### src/rtl/mull_pkg.sv
// Shared definitions for the multiply-long writeback stage.
// Holds the writeback FSM state encoding, the ALU op-code constants and a
// helper that classifies an op code as a two-write (long) multiply.
package mull_pkg;

    localparam logic [2:0] OP_MUL   = 3'b100;
    localparam logic [2:0] OP_SMULL = 3'b110;
    localparam logic [2:0] OP_UMULL = 3'b111;

    typedef enum logic [1:0] {
        StIdle = 2'd0,
        StWrLo = 2'd1,
        StWrHi = 2'd2
    } state_e;

    // Long ops produce a 64-bit product and need two register-file writes.
    function automatic logic is_long_op(input logic [2:0] op);
        return (op == OP_SMULL) || (op == OP_UMULL);
    endfunction

endpackage

### src/rtl/mull_flag_gen.sv
// N/Z flag generator for multiply results (used only when MULL_FLAGS_EN is defined).
// Ports:
//   value_i   [2*DATA_W-1:0]  {high half, low half} of the result
//   is_long_i                 1 = judge the full 64-bit product, 0 = low half only
//   n_o, z_o                  negative / zero flags
module mull_flag_gen #(
    parameter int unsigned DATA_W = 32
) (
    input  logic [2*DATA_W-1:0] value_i,
    input  logic                is_long_i,
    output logic                n_o,
    output logic                z_o
);

    always_comb begin
        if (is_long_i) begin
            n_o = value_i[2*DATA_W-1];
            z_o = (value_i == '0);
        end else begin
            n_o = value_i[DATA_W-1];
            z_o = (value_i[DATA_W-1:0] == '0);
        end
    end

endmodule

### src/rtl/mull_writeback.sv
// Writeback stage for MUL / SMULL / UMULL results through a single register-file
// write port. Single-write ops take one write cycle; long ops take two (low half to
// RdLo, then high half to RdHi). A new bundle can be accepted in the final write
// cycle of the current op, so there is no bubble between ops.
// Optional feature: define MULL_FLAGS_EN to derive N/Z from the result itself
// instead of taking them from ALUFlags.
// Ports:
//   clk, reset (async, active low)
//   in_valid / in_ready         bundle handshake; Stall = in_valid & ~in_ready
//   ALUControl, Result, ResultExtra, ALUFlags, SetFlags, RdLo, RdHi   bundle
//   RegWrite, WA3, WD3          register-file write port (registered)
//   Flags                       registered NZCV
module mull_writeback
    import mull_pkg::*;
#(
    parameter int unsigned DATA_W = 32,
    parameter int unsigned ADDR_W = 4
) (
    input  logic              clk,
    input  logic              reset,
    input  logic              in_valid,
    output logic              in_ready,
    input  logic [2:0]        ALUControl,
    input  logic [DATA_W-1:0] Result,
    input  logic [DATA_W-1:0] ResultExtra,
    input  logic [3:0]        ALUFlags,
    input  logic              SetFlags,
    input  logic [ADDR_W-1:0] RdLo,
    input  logic [ADDR_W-1:0] RdHi,
    output logic              RegWrite,
    output logic [ADDR_W-1:0] WA3,
    output logic [DATA_W-1:0] WD3,
    output logic [3:0]        Flags,
    output logic              Stall
);

    state_e            state_q, state_d;
    logic              long_q, long_d;
    logic              set_flags_q, set_flags_d;
    logic [1:0]        alu_nz_q, alu_nz_d;
    logic [ADDR_W-1:0] hi_addr_q, hi_addr_d;
    logic [DATA_W-1:0] lo_data_q, lo_data_d;
    logic [DATA_W-1:0] hi_data_q, hi_data_d;
    logic              reg_write_q, reg_write_d;
    logic [ADDR_W-1:0] wa3_q, wa3_d;
    logic [DATA_W-1:0] wd3_q, wd3_d;
    logic [3:0]        flags_q, flags_d;

    logic              accept;
    logic              final_cycle;
    logic [1:0]        nz_src;
    logic              unused_inputs;

`ifdef MULL_FLAGS_EN
    logic gen_n, gen_z;

    mull_flag_gen #(
        .DATA_W(DATA_W)
    ) u_flag_gen (
        .value_i  ({hi_data_q, lo_data_q}),
        .is_long_i(long_q),
        .n_o      (gen_n),
        .z_o      (gen_z)
    );

    assign nz_src        = {gen_n, gen_z};
    assign unused_inputs = ^{ALUFlags[1:0], alu_nz_q};
`else
    assign nz_src        = alu_nz_q;
    assign unused_inputs = ^ALUFlags[1:0];
`endif

    // Ready in IDLE and in the last write cycle of the op in flight.
    assign final_cycle = ((state_q == StWrLo) && !long_q) || (state_q == StWrHi);
    assign in_ready    = (state_q == StIdle) || final_cycle;
    assign accept      = in_valid && in_ready;
    assign Stall       = in_valid && !in_ready;

    assign RegWrite = reg_write_q;
    assign WA3      = wa3_q;
    assign WD3      = wd3_q;
    assign Flags    = flags_q;

    always_comb begin
        state_d     = state_q;
        long_d      = long_q;
        set_flags_d = set_flags_q;
        alu_nz_d    = alu_nz_q;
        hi_addr_d   = hi_addr_q;
        lo_data_d   = lo_data_q;
        hi_data_d   = hi_data_q;
        reg_write_d = 1'b0;
        wa3_d       = '0;
        wd3_d       = '0;
        flags_d     = flags_q;

        // Second write of a long op is set up while the first is on the port.
        if ((state_q == StWrLo) && long_q) begin
            state_d     = StWrHi;
            reg_write_d = 1'b1;
            wa3_d       = hi_addr_q;
            wd3_d       = hi_data_q;
        end else if (final_cycle) begin
            state_d = StIdle;
        end

        // C and V are never touched here.
        if (final_cycle && set_flags_q) begin
            flags_d = {nz_src, flags_q[1:0]};
        end

        if (accept) begin
            state_d     = StWrLo;
            long_d      = is_long_op(ALUControl);
            set_flags_d = SetFlags;
            alu_nz_d    = ALUFlags[3:2];
            hi_addr_d   = RdHi;
            lo_data_d   = Result;
            hi_data_d   = ResultExtra;
            reg_write_d = 1'b1;
            wa3_d       = RdLo;
            wd3_d       = Result;
        end
    end

    always_ff @(posedge clk or negedge reset) begin
        if (!reset) begin
            state_q     <= StIdle;
            long_q      <= 1'b0;
            set_flags_q <= 1'b0;
            alu_nz_q    <= 2'b00;
            hi_addr_q   <= '0;
            lo_data_q   <= '0;
            hi_data_q   <= '0;
            reg_write_q <= 1'b0;
            wa3_q       <= '0;
            wd3_q       <= '0;
            flags_q     <= 4'b0000;
        end else begin
            state_q     <= state_d;
            long_q      <= long_d;
            set_flags_q <= set_flags_d;
            alu_nz_q    <= alu_nz_d;
            hi_addr_q   <= hi_addr_d;
            lo_data_q   <= lo_data_d;
            hi_data_q   <= hi_data_d;
            reg_write_q <= reg_write_d;
            wa3_q       <= wa3_d;
            wd3_q       <= wd3_d;
            flags_q     <= flags_d;
        end
    end

endmodule

### config.mk
export PLATFORM = asap7
export DESIGN_NAME = mull_writeback
export DESIGN_NICKNAME = d
export VERILOG_FILES = /design/src/rtl/mull_pkg.sv /design/src/rtl/mull_flag_gen.sv /design/src/rtl/mull_writeback.sv
export SDC_FILE = /design/constraint.sdc
export NUM_CORES = 1
export LEC_CHECK = 0
export ABC_AREA = 1
export ABC_CLOCK_PERIOD_IN_PS = 280
export BUFFER_PORTS_ARGS = -buffer_cell BUFx4_ASAP7_75t_R
export CAP_MARGIN = 40
export CORE_MARGIN = 0.75
export CORE_UTILIZATION = 50
export CORNER = BC
export DETAILED_ROUTE_END_ITERATION = 8
export PLACE_DENSITY = 0.77
export REMOVE_ABC_BUFFERS = 1
export SETUP_SLACK_MARGIN = 10.0
export SYNTH_ARGS = -nofsm -noshare
export SYNTH_HDL_FRONTEND = slang
export SYNTH_HIERARCHICAL = 1
export SYNTH_MINIMUM_KEEP_SIZE = 0
export SYNTH_SLANG_ARGS = --single-unit
### constraint.sdc
# times in ps, capacitances in fF
create_clock -name clk -period 280 [get_ports clk]
set_input_delay 14 -clock clk [delete_from_list [all_inputs] [get_ports clk]]
set_output_delay 14 -clock clk [all_outputs]
set_load 0.5 [all_outputs]
; After elaboration in Yosys (flattened, before gate mapping)
; Cells that the tools add are included.
[word_totals]
register_bits = 81
in_bits = 83
out_inout_bits = 43
elab_cells = 35
[op_classes]
eq_ne = 4
mux = 9
reduce_logical = 12
[ops]
columns = op, n
row1 = $mux 32, 2
row2 = $mux 4, 2
row3 = $eq 3x3->1 const B, 2
row4 = $mux 2, 3
row5 = $logic_and 1x1->1, 5
row6 = $logic_or 1x1->1, 3
row7 = $reduce_bool 3->1, 1
row8 = $eq 2x1->1 const B, 1
row9 = $eq 2x2->1 const B, 1
row10 = $logic_not 1->1, 2
row11 = $logic_not 2->1, 1
row12 = $mux 1, 2

; Logic depth before layout (Yosys ltp)
; Gate-level depths: netlist (run 1).
[logic_depth]
ltp_word = 6
mapped_depth = 8
depth_no_buf = 4

; Least setup slack after synthesis (run 1)
; No wires, ideal clock.
[synth_path]
path_kind = reg-to-reg
from = register state_q[0]
to = register wa3_q[0], in the netlist WA3[0]
setup_ps = 15.0
arrival_time_ps = 145.7
t_required_ps = 265.0
setup_slack_ps = 119.3
stages_incl_launch_ff = 9
n_path_buf = 4
synth_period_minus_slack_ps = 160.7
cell_sequence = DFFASRHQNx1 -> BUFx3 -> AOI21x1 -> BUFx6f -> NOR2x2 -> INVx2 -> BUFx12f -> BUFx12f -> OAI21x1
[synth_via]
elab_chain_len = 6
elab_cells_between_ends = 10
classes_between = eq/ne: 2 / mux: 2 / reduce/logical: 6
[synth_rtl]
columns = item, line_no
row1 = "start, declared", mull_writeback.sv:37  ; state_e state_q, state_d;
row2 = "start signal, assigned", mull_writeback.sv:128  ; state_q <= StIdle;
row3 = "start signal, assigned", mull_writeback.sv:140  ; state_q <= state_d;
row4 = $eq 2x1->1, "mull_writeback.sv:74, mull_writeback.sv:98"
row5 = $logic_and 1x1->1, mull_writeback.sv:74  ; assign final_cycle = ((state_q == StWrLo) && !long_q) || (state_q == StWrHi);
row6 = $logic_or 1x1->1, mull_writeback.sv:74
row7 = $logic_or 1x1->1, mull_writeback.sv:75  ; assign in_ready = (state_q == StIdle) || final_cycle;
row8 = $logic_and 1x1->1, mull_writeback.sv:76  ; assign accept = in_valid && in_ready;
row9 = $mux 4 *, mull_writeback.sv:112  ; if (accept) begin
row10 = via wa3_d[0], mull_writeback.sv:45  ; logic [ADDR_W-1:0] wa3_q, wa3_d;
row11 = "end signal, assigned", mull_writeback.sv:148  ; wa3_q <= wa3_d;
row12 = "end, declared", mull_writeback.sv:45
; Mark *: on every way through the listed nets, which the timed path passes. The rest lies on a longest branch.
; A chain may end at the register's enable or synchronous reset.

; Final worst setup path (run 1)
[layout_path]
from = register state_q[0]
to = output port in_ready
[layout_via]
elab_chain_len = 4
elab_cells_between_ends = 6
classes_between = eq/ne: 2 / reduce/logical: 4
[layout_rtl]
columns = item, line_no
row1 = $eq 2x1->1, mull_writeback.sv:74
row2 = $logic_and 1x1->1, mull_writeback.sv:74
row3 = $logic_or 1x1->1, mull_writeback.sv:74
row4 = $logic_or 1x1->1 *, mull_writeback.sv:75
row5 = "end, declared", mull_writeback.sv:22  ; output logic in_ready,
; Mark *: on every way between the ends. The rest lies on a longest branch, timed or not.

==> impl_results.md, run 1 <==
* First-pass GRT wire length at ~2100 um
* Stages on the worst setup path at 5
* Least-Margin Pin Slew at 169.0 ps
* Top cell type's share of synthesized area at around half
* Worst Path Arrival at around 240 ps
* Row Count at 40
* Crit path capture type: output pin
* Highest clock rate at about 3900 MHz
* Routed len/inst at about 1.5 um
* Hold Path Class: in -> async
* Slew Viols, Final at 0
* Wl on M2 at 400 um
* Crit Path Category: reg -> out
* CTS sink cnt at 81
* Core area at ~120 sq um
* Min Hold Slack at -2.229 ps
* CTS buffer count at 9
* CTS H-tree depth at 3
* Static leakage at roughly 42 nW
* Final Net Count at 865
* Most common cell in the synthesized netlist: INVx1
* Worst path slowest cell: DFFASRHQNx1
* Synth warn at 32
* Die area at ~160 sq um
* Max_slew headroom at roughly 47%
* Avg Synthesized Cell Area at 0.1420 sq um
* Top cell type by total area after synthesis: DFFASRHQNx1
* Worst Path Required at 266 ps
* CTS tree: done
* RSZ-0062 raised after global routing: no
* Reg2Reg Depth at 5
* GRT Total Usage at 10.05%
* Crit path launch type: flop
* Critical path buffers and inverters at 4
* Ant. Diodes at 0
* Initial core utilization at 51.77%
* DRC Markers at 0
* # IOs at 126
* CP max FO at 33
* Minimum clock period at 258.7 ps
* Synth async-reset ratio at 100.0%
* Routed vias/inst at about 5.5
* Top layer in use: M5
* Top FF cell, synth: DFFASRHQNx1
* Netlist Area Pre-Place at 61.89 sq um
* Finished Layout Cells at 863
* DR WL M3 at 709 um
* Cell family with most CP delay: buffers and inverters
* Clock transition at path regs at 17 ps
* Port bufs at 120
* Synth cell count leaders: INVx1 (157), OAI21x1 (117), DFFASRHQNx1 (81)
* Share of layout cells above drive strength 1 at between 30% and 40%
* Max IR drop VDD at between 10000 and 15000 uV
* Crit-path cells: AOI21x1 -> BUFx3 -> BUFx16f -> INVx1 -> BUFx4
* Global placement routability congestion at between 0.5 and 0.6
* Final Instance Area at 91.29 sq um
* Detail Route Antenna Nets at 0
* Setup Skew at roughly 2.1 ps
* Die Y-Extent at 12.63 um
* Fin. Hold Viols at 3
* Cell variety after synth at 18
* Maximum clock path buffer count at 2
* #FFs+latches synth at 81
* Sequential fraction of the synthesis area at 49.61%
* Pwr dens at 22380 nW/um^2
* Synth area leaders: DFFASRHQNx1 (50%), OAI21x1 (22%), INVx1 (11%)
* Iteration-0 DRC Markers at 62
* Failing checks: negative hold slack
* Worst path max stage delay at between 60 and 70 ps
* Gate Count Post-Synth at 436
* Max cap viols at 0
* Area Overhead vs Synth at 47.49%
* Vias in the first global route at slightly below 5000
* Die width at 12.63 um
* GRT overflow at 0
* Via Count at 4762
* DRT Pass-1 Iters at 2
* CTS Root Cell: BUFx4
* Post-place instance area at 78.70 sq um
* Period Utilization, post-route at 92.39%
* Largest net degree at the start of global routing at 82
* Status: complete, but fails checks
* Clock Latency Late Sink at 46 ps
* Setup Viol. Count Final at 0
* Final wirelength at 1263 um
* Inst Count DP at 699
* Final HPWL DP at 782.8 um
* M4 Wirelength at 110 um
-- path summary, 6_finish.rpt --
| path | slack, ps | start | to |
|---|---|---|---|
| max | 21 | state_q[0] | in_ready |
| min | -2 | reset | hi_data_q[24] |
| max reg2reg | 72 | state_q[0] | WA3[3] |
| min reg2reg | 46 | Flags[3] | Flags[3] |
| max in group asynchronous | 236 | reset | state_q[1] |
| min in group clk | 2 | ALUControl[2] | long_q |
-- per-stage QoR --
stage	total power (W)	TNS [ps]	utilization, %	setup WS [ps]
after floorplan	0.001447	-22003	-	-281.2
after global placement	0.001690	0	65.02	58.72
after detailed placement	0.001741	0	65.83	74.06
after CTS	0.002046	0	75.87	23.71
after global routing	0.002123	0	76.35	10.12
final	0.002043	0	76.35	21.31
-- worst register-to-register path, stage by stage (launching register included) --
cell         delay (ps)
DFFASRHQNx1          61
AOI21x1              20
NOR2x2               14
INVx2                39
BUFx6f               39
OAI21x1              21
-- cells in the final DEF, fill, tap and decap left out --
cell type,netlist,routed
AND2x2,2,2
AO21x1,1,1
AOI21x1,2,2
BUFx12,0,1
BUFx16f,0,3
BUFx2,17,152
BUFx3,5,3
BUFx4,0,129
BUFx6f,1,4
BUFx8,0,2
DFFASRHQNx1,81,81
INVx1,157,156
INVx2,1,2
NAND2x1,2,2
NAND3x1,38,38
NOR2x1,2,2
NOR2x2,2,2
NOR3x1,1,1
OAI21x1,117,117
TIEHIx1,1,81
TIELOx1,1,2
-- logic make-up after synthesis --
| group | synth area share (%) |
|---|---|
| AOI/OAI and AO/OA | 22.57 |
| buffers and inverters | 16.25 |
| other | 0.1413 |
| DFF | 49.61 |
| and+or+nand+nor | 11.43 |
-- what timing repair did --
item	in CTS	in global routing
resized for setup	0	0
hold buffers	144	8
setup buffers	0	0
endpoints found under the hold margin	95	14
-- registers in the layout, indices dropped and copies added (netlist names) --
name         count
WD3             32
alu_nz_q         2
set_flags_q      1
Flags            2
long_q           1
RegWrite         1
hi_data_q       32
state_q          2
hi_addr_q        4
WA3              4
-- cell type report --
class / count / area [sq um]
inverter: 158 / 6.940
sequential: 81 / 30.71
tap: 80 / 2.333
clock buffer: 12 / 1.502
timing repair buffer: 282 / 25.14
tie: 83 / 3.630
multi-input combinational: 167 / 21.04
fill: 564 / 28.27
-- per-layer routing --
layer | vias to the layer above | GRT usage (%)
M5 | 0 | 3.367
M2 | 2551 | 20.31
M1 | 1887 | -
M3 | 257 | 22.73
M4 | 67 | 2.418
M6 | 0 | 0
M7 | - | 0
-- power breakdown --
group / internal, W / leakage, nW / switching [W] / total (W)
clock: 0.000133 / 1.22 / 0.000135 / 0.000268
sequential: 0.000672 / 9.12 / 0.0000671 / 0.000739
combinational: 0.000428 / 31.2 / 0.000607 / 0.00104
Power figures use the tool's default switching activity.
==> run 2: changes to the inputs <==
==> constraint.sdc (replaced) <==
# times in ps, capacitances in fF
create_clock -name clk -period 280 [get_ports clk]
set_input_delay 84 -clock clk [delete_from_list [all_inputs] [get_ports clk]]
set_output_delay 84 -clock clk [all_outputs]
set_load 0.5 [all_outputs]
==> impl_results.md, run 2 (synthesis results as in run 1) <==
* Min Hold Slack at 46.40 ps (was -2.229 ps)
* Port bufs at 120 (unchanged)
* Iteration-0 DRC Markers at 72 (was 62)
* CTS H-tree depth at 3 (unchanged)
* CTS sink cnt at 81 (unchanged)
* Most frequent cells in the layout: INVx1 (156), BUFx4 (129), OAI21x1 (117), DFFASRHQNx1 (81), TIEHIx1 (81) (was INVx1 (156), BUFx2 (152), BUFx4 (129), OAI21x1 (117))
* Die area at 159.4 sq um (unchanged)
* Die Y-Extent at 12.63 um (unchanged)
* CTS Root Cell: BUFx4 (unchanged)
* Share of layout cells above drive strength 1 at 24.29% (was 38.31%)
* Slew Viols, Final at 0 (unchanged)
* Setup Skew at 2.609 ps (was 2.116 ps)
* GRT Total Usage at 8.628% (was 10.05%)
* Worst Path Required at 196 ps (was 266 ps)
* CTS buffer count at 9 (unchanged)
* Core area at 119.6 sq um (unchanged)
* DRT Pass-1 Iters at 2 (unchanged)
* Max cap viols at 0 (unchanged)
* Footprint of the multi-input gates at 21.04 sq um (unchanged)
* GRT overflow at 0 (unchanged)
* Minimum clock period at 254.6 ps (was 258.7 ps)
* Row Count at 40 (unchanged)
* Fillers at 639 (was 564)
* Most common cell after layout, fill and taps aside: INVx1 (unchanged)
* Pwr dens at 25430 nW/um^2 (was 22380 nW/um^2)
* Status: finished, final reports clean (was complete, but fails checks)
* DR WL M3 at 530 um (was 709 um)
* Number of hold buffers added after cts at 0 (was 144)
* DRC Markers at 0 (unchanged)
* Max IR drop VDD at 10850 uV (was 11280 uV)
* Switching share of power at 38.77% (was 39.62%)
* Hold Path Class: reg -> reg (was in -> async)
* Routed len/inst at 1.467 um (was 1.463 um)
* M4 Wirelength at 91 um (was 110 um)
* Crit path launch type: flop (unchanged)
* Wl on M2 at 372 um (was 400 um)
* FF/Latch Area at 30.71 sq um (unchanged)
* Final wirelength at 1053 um (was 1263 um)
* Die width at 12.63 um (unchanged)
* P_int at 0.001255 W (was 0.001233 W)
* Routed vias/inst at 5.579 (was 5.518)
* Sw power at 0.0007945 W (was 0.0008093 W)
* Setup Viol. Count Final at 0 (unchanged)
* Final Net Count at 716 (was 865)
* Ant. Diodes at 0 (unchanged)
* Total negative setup slack at 0 ps (unchanged)
* Crit path capture type: output pin (unchanged)
* Worst Path Arrival at 171 ps (was 245 ps)
* Final HPWL DP at 758.6 um (was 782.8 um)
* Top layer in use: M5 (unchanged)
* CP max FO at 5 (was 33)
* # IOs at 126 (unchanged)
* Clock transition at path regs at 17 ps (about the same)
* RR Startpoint: long_q (was state_q[0])
* Initial core utilization at 51.77% (unchanged)
* Period Utilization, post-route at 90.93% (was 92.39%)
* Largest net degree at the start of global routing at 82 (unchanged)
* Detail Route Antenna Nets at 0 (unchanged)
* Static leakage at 35.11 nW (was 41.55 nW)
* Max_slew headroom at 45.79% (was 47.19%)
* Clock power frac at 16.4% (was 13.1%)
* Highest clock rate at 3928 MHz (was 3866 MHz)
* Maximum clock path buffer count at 2 (unchanged)
* Clock Latency Late Sink at 47 ps (was 46 ps)
* CTS tree: done (unchanged)
* Reg power frac at 35.9% (was 36.2%)
* Area Overhead vs Synth at 30.22% (was 47.49%)
* Worst Setup SP: long_q (was state_q[0])
* Vias in the first global route at 4103 (was 4963)
* Global placement routability congestion at 0.5458 (was 0.5373)
* Combinational Power Share at 47.8% (was 50.7%)
* RSZ-0062 raised after global routing: no (unchanged)
* Overall power at 0.002049 W (was 0.002043 W)
* First-pass GRT wire length at 1805 um (was 2132 um)
* Via Count at 4006 (was 4762)
* Least-Margin Pin Slew at 173.5 ps (was 169.0 ps)
* Hold_sp: hi_data_q[26]
* Fin. Hold Viols at 0 (was 3)
* Crit Path Category: reg -> out (unchanged)
## run 2: changes by cell type in the layout (fill, tap and decap cells not counted), sizes merged
cell | previous run | this run
BUF | 294 | 149
## run 2: layer usage
| metal | up-vias | global-route usage [%] |
|---|---|---|
| M3 | 231 | 17.51 |
| M1 | 1593 | - |
| M5 | 0 | 3.852 |
| M6 | 0 | 0 |
| M2 | 2109 | 18.12 |
| M4 | 73 | 2.985 |
| M7 | - | 0 |
## run 2: final timing paths
kind                       slack, ps  cells past startpoint       endpoint
max reg2reg                       53                      6        WD3[28]
min                               46                      3  hi_data_q[26]
max                               25                      3       in_ready
min reg2reg                       46                      3  hi_data_q[26]
min in group asynchronous         59                      1        WD3[24]
max in group asynchronous        174                      1        WD3[18]
## run 2: cell type report
type                       instances  area share [%]
tie                               83           4.504
timing repair buffer             133           17.11
clock buffer                      16           2.677
sequential                        81           38.10
multi-input combinational        167           26.10
inverter                         158           8.611
tap                               80           2.894
## run 2: per-stage QoR
step | std cells | utilization (%) | setup WS (ps) | area, sq um
2_1_floorplan | 489 | - | -281.2 | 62.30
3_3_place_gp | 698 | 65.12 | 46.02 | 77.86
3_5_place_dp | 699 | 65.39 | 43.80 | 78.18
4_1_cts | 715 | 67.20 | 11.94 | 80.34
5_1_grt | 718 | 67.41 | 19.14 | 80.60
6_report | 718 | 67.41 | 25.39 | 80.60
## run 2: critical path, cell delays in order, from the launching register on
cell and delay, ps:
DFFASRHQNx1 55, AOI21x1 22, INVx1 21, BUFx4 25
## run 2: power by group through the flow
stage          logic (W)  clock network [W]  registers (W)
3_5_place_dp    0.000974                  0       0.000752
5_1_grt          0.00103           0.000352       0.000743
2_1_floorplan   0.000660                  0       0.000787
4_1_cts         0.000975           0.000341       0.000739
6_report        0.000979           0.000336       0.000735
3_3_place_gp    0.000947                  0       0.000747
## run 2: what timing repair did
action | in CTS | in global routing
endpoints found under the hold margin | 0 | 0
resized for setup | 0 | 0
setup endpoints to repair | 0 | 1
setup buffers | 0 | 3
